--- src/rtl/sync_fifo_rd_pkg.sv ---
// Shared types and constants for the sync_fifo packet reader.
// rd_state_e is also exported on the reader's state_dbg port.
package sync_fifo_rd_pkg;

  typedef enum logic [1:0] {
    IDLE   = 2'd0,
    STREAM = 2'd1,
    DRAIN  = 2'd2
  } rd_state_e;

  // Cycles from an accepted FIFO read to its word appearing on fifo_data_out.
  localparam int RD_LAT = 1;

  // Words that may be buffered or in flight at once: enough to cover the
  // read latency plus the word currently presented downstream.
  localparam int BUF_DEPTH = RD_LAT + 1;

  // Width of a counter that must hold the values 0..pkt_len.
  function automatic int idx_width(input int pkt_len);
    return $clog2(pkt_len + 1);
  endfunction

endpackage

--- src/rtl/sync_fifo_rd_skid.sv ---
// Two-entry output buffer for the packet reader.
//
// Handshake: a word moves across the out_* interface on a rising edge where
// out_valid && out_ready are both high. While out_valid is high and out_ready
// is low, out_data is held stable. out_valid never depends on out_ready.
//
// in_valid marks the cycle in which fifo_data_out carries a freshly read
// word. When the buffer is empty, that word is presented directly on out_*
// in the same cycle, so the FIFO's read latency costs no throughput. A word
// that is not taken is captured so it stays stable for the next cycle. The
// caller never presents a word while the buffer is full.
module sync_fifo_rd_skid #(
  parameter int DATA_WIDTH = 32
) (
  input  logic                  clk,
  input  logic                  rst_n,
  input  logic                  in_valid,
  input  logic [DATA_WIDTH-1:0] in_data,
  output logic                  out_valid,
  output logic [DATA_WIDTH-1:0] out_data,
  input  logic                  out_ready,
  output logic [1:0]            occ
);

  logic [DATA_WIDTH-1:0] entry0;
  logic [DATA_WIDTH-1:0] entry1;
  logic                  pop;
  logic                  pop_stored;
  logic                  take;
  logic [1:0]            keep;

  // Stored words go out first; the incoming word bypasses only when empty.
  assign out_valid  = (occ != 2'd0) || in_valid;
  assign out_data   = (occ != 2'd0) ? entry0 : (in_valid ? in_data : '0);
  assign pop        = out_valid && out_ready;
  assign pop_stored = pop && (occ != 2'd0);
  assign take       = in_valid && !(pop && (occ == 2'd0));
  assign keep       = occ - {1'b0, pop_stored};

  // Shift the queue on a pop of a stored word, then append the incoming word.
  always_ff @(posedge clk) begin
    if (!rst_n) begin
      entry0 <= '0;
      entry1 <= '0;
      occ    <= 2'd0;
    end else begin
      if (pop_stored) begin
        entry0 <= entry1;
      end
      if (take) begin
        if (keep == 2'd0) begin
          entry0 <= in_data;
        end else begin
          entry1 <= in_data;
        end
      end
      occ <= keep + {1'b0, take};
    end
  end

endmodule

--- src/rtl/sync_fifo_pkt_reader.sv ---
// Read-side engine for sync_fifo: drains fixed-length packets of PKT_LEN
// words onto a valid/ready stream, starting a packet only once the FIFO is
// past its almost-empty threshold.
//
// Optional build macro: FIFO_RD_STATS_EN adds the free-running word_cnt and
// stall_cnt outputs. Without it those ports and counters do not exist.
//
// state_dbg exposes the FSM state (rd_state_e encoding) for observation.
module sync_fifo_pkt_reader
  import sync_fifo_rd_pkg::*;
#(
  parameter int DATA_WIDTH = 32,
  parameter int PKT_LEN    = 16,
  parameter int CNT_W      = 16
) (
  input  logic                  clk,
  input  logic                  rst_n,
  input  logic                  en,
  output logic                  fifo_rd_en,
  input  logic [DATA_WIDTH-1:0] fifo_data_out,
  input  logic                  fifo_empty,
  input  logic                  fifo_pro_empty,
  output logic [DATA_WIDTH-1:0] m_data,
  output logic                  m_valid,
  input  logic                  m_ready,
  output logic                  m_last,
  output logic                  busy,
  output logic                  pkt_done,
  output logic [1:0]            state_dbg,
  output logic [CNT_W-1:0]      pkt_cnt
`ifdef FIFO_RD_STATS_EN
  ,
  output logic [31:0]           word_cnt,
  output logic [31:0]           stall_cnt
`endif
);

  localparam int IDX_W = idx_width(PKT_LEN);
  localparam logic [IDX_W-1:0] LAST_IDX  = IDX_W'(PKT_LEN - 1);
  localparam logic [IDX_W-1:0] PKT_WORDS = IDX_W'(PKT_LEN);

  rd_state_e        state;
  logic [IDX_W-1:0] rd_cnt;
  logic [IDX_W-1:0] word_idx;
  logic             inflight;
  logic [1:0]       occ;
  logic [1:0]       outstanding;
  logic             rd_acc;
  logic             beat;
  logic             last_beat;

  sync_fifo_rd_skid #(
    .DATA_WIDTH (DATA_WIDTH)
  ) u_skid (
    .clk       (clk),
    .rst_n     (rst_n),
    .in_valid  (inflight),
    .in_data   (fifo_data_out),
    .out_valid (m_valid),
    .out_data  (m_data),
    .out_ready (m_ready),
    .occ       (occ)
  );

  // Words already owned by the reader: buffered plus the one being returned.
  assign outstanding = occ + {1'b0, inflight};

  assign fifo_rd_en = (state == STREAM) && !fifo_empty &&
                      (int'(outstanding) < BUF_DEPTH) &&
                      (rd_cnt < PKT_WORDS);
  assign rd_acc     = fifo_rd_en && !fifo_empty;
  assign beat       = m_valid && m_ready;
  assign m_last     = m_valid && (word_idx == LAST_IDX);
  assign last_beat  = beat && m_last;
  assign busy       = (state != IDLE);
  assign state_dbg  = state;

  // Packet FSM with its read/beat counters and completion outputs.
  always_ff @(posedge clk) begin
    if (!rst_n) begin
      state    <= IDLE;
      rd_cnt   <= '0;
      word_idx <= '0;
      inflight <= 1'b0;
      pkt_done <= 1'b0;
      pkt_cnt  <= '0;
    end else begin
      inflight <= rd_acc;
      pkt_done <= last_beat;
      if (beat) begin
        word_idx <= m_last ? '0 : word_idx + 1'b1;
      end
      if (last_beat) begin
        pkt_cnt <= pkt_cnt + 1'b1;
      end
      case (state)
        IDLE: begin
          if (en && !fifo_pro_empty) begin
            state  <= STREAM;
            rd_cnt <= '0;
          end
        end
        STREAM: begin
          if (rd_acc) begin
            rd_cnt <= rd_cnt + 1'b1;
            if (rd_cnt == LAST_IDX) begin
              state <= DRAIN;
            end
          end
        end
        DRAIN: begin
          if (last_beat) begin
            state <= IDLE;
          end
        end
        default: state <= IDLE;
      endcase
    end
  end

`ifdef FIFO_RD_STATS_EN
  // Free-running delivery and back-pressure counters.
  always_ff @(posedge clk) begin
    if (!rst_n) begin
      word_cnt  <= 32'd0;
      stall_cnt <= 32'd0;
    end else begin
      if (beat) begin
        word_cnt <= word_cnt + 32'd1;
      end
      if (m_valid && !m_ready) begin
        stall_cnt <= stall_cnt + 32'd1;
      end
    end
  end
`endif

endmodule
--- config.mk ---
export PLATFORM = ihp-sg13g2
export DESIGN_NAME = sync_fifo_pkt_reader
export DESIGN_NICKNAME = d
export VERILOG_FILES = /design/src/rtl/sync_fifo_rd_pkg.sv /design/src/rtl/sync_fifo_rd_skid.sv /design/src/rtl/sync_fifo_pkt_reader.sv
export SDC_FILE = /design/constraint.sdc
export NUM_CORES = 1
export LEC_CHECK = 0
export ABC_AREA = 1
export ABC_CLOCK_PERIOD_IN_PS = 3100
export CAP_MARGIN = 20
export CELL_PAD_IN_SITES_DETAIL_PLACEMENT = 0
export CELL_PAD_IN_SITES_GLOBAL_PLACEMENT = 1
export CORE_MARGIN = 30
export CORE_UTILIZATION = 35
export DETAILED_ROUTE_END_ITERATION = 7
export DONT_BUFFER_PORTS = 1
export PLACE_DENSITY_LB_ADDON = 0.1
export RECOVER_POWER = 25
export SETUP_SLACK_MARGIN = 0.5
export SYNTH_ARGS = -nofsm -noshare
export SYNTH_HDL_FRONTEND = slang
export SYNTH_HIERARCHICAL = 1
export SYNTH_SLANG_ARGS = --single-unit
--- constraint.sdc ---
create_clock -name clk -period 3.1 [get_ports clk]
set_input_delay 0.62 -clock clk [delete_from_list [all_inputs] [get_ports clk]]
set_output_delay 0.62 -clock clk [all_outputs]
set_load 0.02 [all_outputs]
==> impl_metrics.csv, run 1 <==
group,metric,value,unit
outcome,outcome,"finished, violations left",
outcome,violations,"max-fanout violations",
clock_tree,path_clk_slew,30,ps
routing,drt-pass1-iter-count,4,
timing,max_freq,447,MHz
clock_tree,root_buffer,"buf_8",
timing,setup_violations,0,
floorplanning,die-height,232,um
routing,drt_iter0_markers,136,
placement,hpwl,17.0,mm
power,power_density,276,nW/um2
clock_tree,clock_sinks,96,
critical_path,critPathSlowestCell,"dfrbpq_1",
final_layout,syn_to_final_growth,10.7,%
placement,port_buffers,0,
logic_synthesis,avgSynthCellArea,14.8,um2
critical_path,crit_path_max_incr_delay,220,ps
global_route,antenna_found_initial,0,
routing,totalWireLength,21.7,mm
critical_path,required,2480,ps
critical_path,critical_path_class,"flop to output port",
final_layout,antenna_cells,0,
critical_path,start_kind,"flop",
floorplanning,dieArea,53900,um2
floorplanning,rows,45,
floorplanning,initial_utilization,0.355,
final_layout,nets,861,
logic_synthesis,synth-seq-cells,96,
worst_hold_path,hold_path.class,"flop to flop",
critical_path,crit_top_cell,"buf_1",
final_layout,layout-drive-gt1-share,0.140,
floorplanning,tap_cells,0,
global_route,grt_max_degree,42,
clock_tree,cts_resized,0,
timing,hold_viol,0,
routing,num_vias,4565,
global_route,grtUsageTotal,0.0554,
critical_path,crit_path_end_kind,"output port",
floorplanning,io_pins,93,
power,total_power,3.17,mW
logic_synthesis,netlist_instances,702,
timing,drv_fanout,1,
floorplanning,die_w,232,um
placement,gp_congestion,0.515,
global_route,grt_pass1_wl,34.0,mm
global_route,grt-ovfl-total,0,
clock_tree,insertion_delay,310,ps
timing,rsz0062_at_grt,"no",
clock_tree,cts_tree,"done",
clock_tree,cts_setup_buffers,0,
logic_synthesis,synth.distinct_cells,26,
logic_synthesis,seq_area_frac_synth,0.454,
clock_tree,cts-htree-levels,4,
timing,slew_headroom,0.868,
critical_path,crit_chain,"inv_1, nand2_1, buf_2, buf_1, buf_1, buf_1, nor3_1, a21o_1",
timing,fin_worst_skew,7.95,ps
timing,finalCriticalPeriod,2240,ps
timing,worstMarginPinSlew,331,ps
timing,finalMaxSlewViolations,0,
routing,wire_per_inst,26.5,um
clock_tree,numCtsBuffers,17,
critical_path,cp.arrival,1620,ps
power,leakage,1150,nW
global_route,grt_pass1_vias,4954,
routing,viasPerCell,5.56,
floorplanning,core-area,29200,um2
timing,finalCritPeriodShare,0.722,
flow_run,drv_cap,0,
clock_tree,clockBufferDepth,2,
timing,final.setup.tns,0,ps
critical_path,critPathMaxFanout,8,
timing,holdWs,285,ps
clock_tree,cts_hold_buf,0,
logic_synthesis,syn_area,10400,um2
power,peakVddDrop,0.0184,V
routing,postRouteAntennaNets,0,
routing,drc,0,
logic_synthesis,yosysWarnings,4,
[state kept, by name, indices dropped and copies added (netlist names)]
| register | cells |
|---|---|
| u_skid/entry0 | 32 |
| u_skid/entry1 | 32 |
| pkt_cnt | 16 |
| rd_cnt | 5 |
| word_idx | 5 |
| state_dbg | 2 |
| u_skid/occ | 2 |
| inflight | 1 |
| pkt_done | 1 |
[report_power, final]
part	internal [mW]	total [mW]	switching [mW]
combinational	0.0717	0.244	0.172
sequential	1.74	1.77	0.0254
clock	0.773	1.15	0.381
total	2.59	3.17	0.578
[Yosys cell counts (all sizes together)]
library cell / number / share of area
nor2: 35 / 0.026
nor3: 55 / 0.050
nand4: 5 / 0.0053
a21o: 34 / 0.042
nand2b: 3 / 0.0026
nand2: 124 / 0.11
nand3b: 1 / 0.0012
buf: 49 / 0.069
dfrbpq: 96 / 0.45
o21ai: 40 / 0.035
tiehi: 2 / 0.0014
a21oi: 75 / 0.081
nor2b: 7 / 0.0065
inv: 104 / 0.055
nand3: 72 / 0.063
[final cells by class]
class / count / area [um2]
Inverter: 104 / 575
Clock buffer: 17 / 749
Tie cell: 96 / 697
Multi-Input combinational cell: 451 / 4340
Sequential cell: 96 / 4700
Timing Repair Buffer: 57 / 419
Fill cell: 1917 / 17800
[worst paths after layout]
path / startpoint / endpoint / slack (ps) / cells past startpoint
max reg2reg: u_skid/occ[0] / pkt_cnt[14] / 1040 / 13
max: u_skid/occ[1] / m_data[6] / 860 / 8
min reg2reg: u_skid/entry1[20] / u_skid/entry1[20] / 280 / 2
min: u_skid/entry1[20] / u_skid/entry1[20] / 280 / 2
[cell families after synthesis]
| kind of cell | Yosys count | share of synthesized area |
|---|---|---|
| buf+inv | 153 | 0.125 |
| flops | 96 | 0.454 |
| compound gates | 149 | 0.158 |
| simple gates | 302 | 0.262 |
| other cells | 2 | 0.00140 |
[cell usage in the layout (no fill, tap or decap)]
cell type	n
a21o_1	34
a21oi_1	46
a21oi_2	29
buf_1	54
buf_16	16
buf_2	3
buf_8	1
dfrbpq_1	96
inv_1	101
inv_2	2
inv_4	1
nand2_1	67
nand2_2	57
nand2b_1	3
nand3_1	72
nand3b_1	1
nand4_1	5
nor2_1	33
nor2_2	2
nor2b_1	6
nor2b_2	1
nor3_1	52
nor3_2	3
o21ai_1	40
tiehi	96
[critical path: cells and delay by family, from the launching register on]
kind                   cells  cell delay [ps]
buffers and inverters      5              660
AND/OR/NAND/NOR            2              280
flip-flops                 1              220
AO/OA/AOI/OAI              1              160
[layer usage]
layer | global-route usage | share of wire | wire, um | up-vias
Metal2 | 0.132 | 0.52 | 11400 | 2045
Metal3 | 0.0938 | 0.47 | 10200 | 29
Metal4 | 0.000160 | 0.0052 | 112 | 0
Metal1 | - | - | - | 2491
Metal5 | 0 | 0 | 0 | -
[stage by stage]
stage | worst slack, ps | area, um2 | util | instances
floorplan | 1310 | 11000 | - | 796
global placement | 1130 | 10800 | 0.368 | 804
detailed placement | 1070 | 10800 | 0.368 | 804
CTS | 863 | 11500 | 0.393 | 821
global route | 650 | 11500 | 0.393 | 821
finish | 863 | 11500 | 0.393 | 821
(Power assumes the default switching activity.)
==> run 2: changes to the inputs <==
--- a/config.mk
+++ b/config.mk
@@ -6,7 +6,7 @@
 export NUM_CORES = 1
 export LEC_CHECK = 0
 export ABC_AREA = 1
-export ABC_CLOCK_PERIOD_IN_PS = 3100
+export ABC_CLOCK_PERIOD_IN_PS = 2009
 export CAP_MARGIN = 20
 export CELL_PAD_IN_SITES_DETAIL_PLACEMENT = 0
 export CELL_PAD_IN_SITES_GLOBAL_PLACEMENT = 1
==> constraint.sdc (replaced) <==
create_clock -name clk -period 2.01 [get_ports clk]
set_input_delay 0.402 -clock clk [delete_from_list [all_inputs] [get_ports clk]]
set_output_delay 0.402 -clock clk [all_outputs]
set_load 0.02 [all_outputs]
==> impl_metrics.csv, run 2 (same netlist as run 1, synthesis figures left out) <==
group,metric,value,unit
global_route,busiest_layer,"Metal2",
critical_path,critical_path_class,"flop to flop",
placement,gp_congestion,0.507,
routing,wire_per_inst,25.6,um
timing,holdWs,194,ps
final_layout,nets,906,
outcome,violations,"max-fanout violations",
critical_path,path_buf_inv,4,
timing,drv_fanout,1,
worst_hold_path,hold_path.class,"input port to flop",
routing,postRouteAntennaNets,0,
global_route,grt-ovfl-total,0,
timing,slew_headroom,0.885,
clock_tree,cts_tree,"done",
final_layout,reg_top3,"u_skid/entry0: 32 flops, u_skid/entry1: 32 flops, pkt_cnt: 16 flops",
critical_path,crit_path_end_kind,"flop",
floorplanning,core-area,29200,um2
power,power_density,403,nW/um2
routing,totalWireLength,22.6,mm
critical_path,critPathMaxFanout,8,
routing,wl_metal4,112,um
final_layout,syn_to_final_growth,23.2,%
global_route,grtUsagemetal2,0.137,
global_route,grtUsageTotal,0.0564,
global_route,grt_max_degree,42,
final_layout,layout-drive-gt1-share,0.262,
critical_path,crit_top_cell,"buf_1",
routing,num_vias,4774,
final_layout,fillers,1837,
global_route,grt_pass1_vias,5018,
final_layout,finish.utilization,0.437,
outcome,outcome,"finished, violations left",
timing,hold_viol,0,
timing,finalCriticalPeriod,1640,ps
timing,final.setup.tns,0,ps
timing,max_freq,609,MHz
critical_path,required,2180,ps
final_layout,antenna_cells,0,
clock_tree,path_clk_slew,30,ps
critical_path,crit_chain,"buf_1, buf_1, a21oi_1, nand2b_1, buf_1, buf_1, o21ai_1, a21oi_1",
floorplanning,initial_utilization,0.355,
floorplanning,rows,45,
critical_path,cp.arrival,1820,ps
critical_path,crit_path_max_incr_delay,310,ps
power,peakVddDrop,0.00525,V
routing,drt-pass1-iter-count,5,
final_layout,regArea,4710,um2
floorplanning,die-height,232,um
clock_tree,insertion_delay,300,ps
routing,viasPerCell,5.42,
power,leakage,1090,nW
timing,setup_violations,0,
routing,drt_iter0_markers,115,
timing,fin_worst_skew,3.84,ps
floorplanning,dieArea,53900,um2
clock_tree,numCtsBuffers,17,
clock_tree,root_buffer,"buf_8",
clock_tree,clockBufferDepth,2,
routing,wl_metal2,12.3,mm
global_route,use_metal3,0.0929,
critical_path,critPathSlowestCell,"nand2b_1",
routing,wl_metal3,10.2,mm
floorplanning,io_pins,93,
final_layout,multi_input_area,4650,um2
global_route,antenna_found_initial,0,
placement,hpwl,17.0,mm
floorplanning,tap_cells,0,
floorplanning,die_w,232,um
global_route,grt_pass1_wl,34.7,mm
timing,worstMarginPinSlew,289,ps
global_route,metal4_usage,0.000642,
flow_run,drv_cap,0,
critical_path,start_kind,"flop",
clock_tree,cts_hold_buf,0,
clock_tree,clock_sinks,96,
final_layout,mostFrequentLayoutCells,"tiehi, inv_1, dfrbpq_1",
critical_path,critPathTopFamily,"buffers and inverters",
timing,finalMaxSlewViolations,0,
clock_tree,cts-htree-levels,4,
timing,rsz0062_at_grt,"yes",
placement,port_buffers,0,
routing,drc,0,
final_layout,layout_commonest_cell,"tiehi",
timing,finalCritPeriodShare,0.817,
[run 2: cell types whose count changed in the layout (fill, tap and decap cells not counted), sizes merged]
cell	previous run	this run
buf	74	134
[run 2: what timing repair did]
item                                    in CTS  in global routing
setup buffers                               15                 19
resized for setup                          101                 52
endpoints found under the setup margin      42                 96
pin swaps                                    9                  8
[run 2: layer usage]
metal,vias to the layer above,part of all wire
Metal1,2605,-
Metal2,2150,0.54
Metal3,19,0.45
Metal4,0,0.0050
Metal5,-,0
[run 2: power breakdown]
group	switching, mW	total (mW)	internal, mW
clock network	0.623	1.90	1.28
registers	0.0424	2.73	2.69
logic	0.309	0.526	0.217
total	0.974	5.15	4.18
[run 2: through the flow]
| stage | cells | worst slack [ps] | instance area [um2] | power (mW) |
|---|---|---|---|---|
| after floorplan | 796 | 380 | 11100 | 3.08 |
| after detailed placement | 815 | 290 | 10900 | 3.14 |
| after global placement | 815 | 344 | 10900 | 3.14 |
| after CTS | 862 | 451 | 12400 | 5.15 |
| final | 881 | 367 | 12800 | 5.15 |
| after global routing | 881 | 204 | 12800 | 5.35 |
[run 2: layout make-up]
type,instances,share of cell area
clock buffers,32,0.0672
inverters,104,0.0476
flip-flops and latches,96,0.369
repair buffers,102,0.0980
tie cells,96,0.0545
multi-input cells,451,0.364
[run 2: path summary, 6_finish.rpt]
| check | start | to | slack [ps] | cells past startpoint |
|---|---|---|---|---|
| max reg2reg | u_skid/occ[0] | u_skid/entry1[17] | 370 | 8 |
| min reg2reg | u_skid/entry1[12] | u_skid/entry1[12] | 290 | 2 |
| max | u_skid/occ[0] | u_skid/entry1[17] | 370 | 8 |
| min | rst_n | pkt_cnt[4] | 190 | 2 |
==> run 3: changes to the inputs <==
--- a/config.mk
+++ b/config.mk
@@ -6,7 +6,7 @@
 export NUM_CORES = 1
 export LEC_CHECK = 0
 export ABC_AREA = 1
-export ABC_CLOCK_PERIOD_IN_PS = 2009
+export ABC_CLOCK_PERIOD_IN_PS = 1400
 export CAP_MARGIN = 20
 export CELL_PAD_IN_SITES_DETAIL_PLACEMENT = 0
 export CELL_PAD_IN_SITES_GLOBAL_PLACEMENT = 1
==> constraint.sdc (replaced) <==
create_clock -name clk -period 1.4 [get_ports clk]
set_input_delay 0.28 -clock clk [delete_from_list [all_inputs] [get_ports clk]]
set_output_delay 0.28 -clock clk [all_outputs]
set_load 0.02 [all_outputs]
==> impl_metrics.csv, run 3 (same netlist as run 1, synthesis figures left out) <==
group,metric,value,unit
outcome,outcome,"finished, violations left",
outcome,violations,"max-fanout violations, negative setup slack",
floorplanning,die_w,232,um
floorplanning,tap_cells,0,
global_route,antenna_found_initial,0,
critical_path,crit_path_end_kind,"flop",
final_layout,mostFrequentLayoutCells,"nand2_2, tiehi, dfrbpq_1",
routing,postRouteAntennaNets,0,
final_layout,nets,983,
critical_path,start_kind,"flop",
critical_path,worst_r2r_endpoint,"u_skid/occ[0]",
power,power_density,501,nW/um2
timing,fin_worst_skew,2.29,ps
critical_path,endpoint,"u_skid/occ[0]",
timing,final.setup.tns,-4200,ps
critical_path,reg2regPathDepth,16,
placement,gp_congestion,0.517,
floorplanning,initial_utilization,0.355,
timing,hold_viol,0,
final_layout,fillers,1711,
critical_path,required,1590,ps
timing,max_freq,657,MHz
clock_tree,cts_tree,"done",
placement,placed_cell_area,11300,um2
clock_tree,clock_sinks,96,
global_route,busiest_layer,"Metal2",
worst_hold_path,hold_path.class,"input port to flop",
global_route,grt-ovfl-total,0,
routing,drt-pass1-iter-count,4,
clock_tree,insertion_delay,300,ps
clock_tree,clockBufferDepth,2,
floorplanning,die-height,232,um
floorplanning,io_pins,93,
clock_tree,cts-htree-levels,4,
flow_run,drv_cap,0,
routing,drt_iter0_markers,159,
clock_tree,path_clk_slew,30,ps
final_layout,antenna_cells,0,
critical_path,critical_path_class,"flop to flop",
timing,finalMaxSlewViolations,0,
timing,finalCritPeriodShare,1.09,
global_route,use_metal3,0.0997,
floorplanning,rows,45,
global_route,metal4_usage,0,
routing,num_vias,5100,
routing,viasPerCell,5.33,
timing,rsz0062_at_grt,"yes",
clock_tree,cts_hold_buf,0,
routing,drc,0,
placement,port_buffers,0,
placement,hpwl,17.4,mm
final_layout,reg_top3,"u_skid/entry0: 32 flops, u_skid/entry1: 32 flops, pkt_cnt: 16 flops",
clock_tree,root_buffer,"buf_8",
global_route,grtUsagemetal2,0.144,
timing,worstMarginPinSlew,254,ps
floorplanning,core-area,29200,um2
critical_path,cp.arrival,1710,ps
timing,worst_slack,-121,ps
global_route,grt_max_degree,42,
timing,slew_headroom,0.899,
critical_path,crit_start,"u_skid/occ[0]",
power,leakage,993,nW
clock_tree,numCtsBuffers,17,
global_route,grtUsageTotal,0.0599,
timing,drv_fanout,1,
final_layout,layout-drive-gt1-share,0.447,
final_layout,syn_to_final_growth,46.8,%
routing,wire_per_inst,25.6,um
global_route,grt_pass1_wl,36.7,mm
final_layout,final_cell_area,15200,um2
global_route,grt_pass1_vias,5310,
floorplanning,dieArea,53900,um2
critical_path,critPathMaxFanout,3,
critical_path,timing.rr.start,"u_skid/occ[0]",
timing,finalCriticalPeriod,1520,ps
power,peakVddDrop,0.00951,V
routing,totalWireLength,24.5,mm
final_layout,layout_commonest_cell,"nand2_2",
timing,setup_violations,79,
critical_path,reg2reg_slack,-120,ps
## run 3: where the power goes
group	switching (mW)	internal [mW]
combinational	0.541	0.475
sequential	0.0436	3.86
clock	0.887	1.82
## run 3: routing by layer
metal	part of all wire	routed length, um
Metal5	0	0
Metal4	0.011	260
Metal3	0.44	10900
Metal2	0.55	13300
## run 3: stage by stage
step / setup slack (ps) / util / instances / hold WS, ps / total power, mW
2_1_floorplan: -229 / - / 796 / 265 / 4.52
3_3_place_gp: 17.2 / 0.387 / 842 / 277 / 4.59
3_5_place_dp: -45.4 / 0.387 / 842 / 279 / 4.59
4_1_cts: -50.8 / 0.499 / 930 / 96.9 / 7.62
5_1_grt: -208 / 0.521 / 957 / 91.8 / 7.90
6_report: -121 / 0.521 / 957 / 84.4 / 7.63
## run 3: critical path, cell delays in order (launching register included)
cell,delay (ps)
dfrbpq_2,190
buf_2,80
buf_8,70
inv_4,20
nand2_2,50
buf_1,70
buf_1,60
buf_1,60
buf_1,70
buf_1,90
nand2_2,70
buf_8,90
buf_8,70
buf_16,70
o21ai_1,130
nand2_1,110
nor2b_1,90
## run 3: how the worst min path moves through the flow
stage	from	end	slack [ps]	depth (start not counted)
after floorplan	u_skid/entry1[1]	u_skid/entry1[1]	270	2
after global placement	u_skid/entry1[9]	u_skid/entry1[9]	280	2
after detailed placement	u_skid/entry1[25]	u_skid/entry1[25]	280	2
after CTS	fifo_data_out[25]	u_skid/entry1[25]	100	2
after global routing	fifo_data_out[11]	u_skid/entry1[11]	90	2
final	rst_n	u_skid/entry1[14]	80	2
## run 3: cell type report
| class | count | area [um2] | area share |
|---|---|---|---|
| multi-input combinational | 451 | 5080 | 0.334 |
| tie | 96 | 697 | 0.0458 |
| clock buffer | 31 | 851 | 0.0559 |
| timing repair buffer | 179 | 3190 | 0.209 |
| sequential | 96 | 4720 | 0.310 |
| inverter | 104 | 689 | 0.0453 |
## run 3: timing repair
item,CTS,global route
resized for setup,304,92
setup endpoints to repair,140,144
setup buffers,57,27
pin swaps,69,48
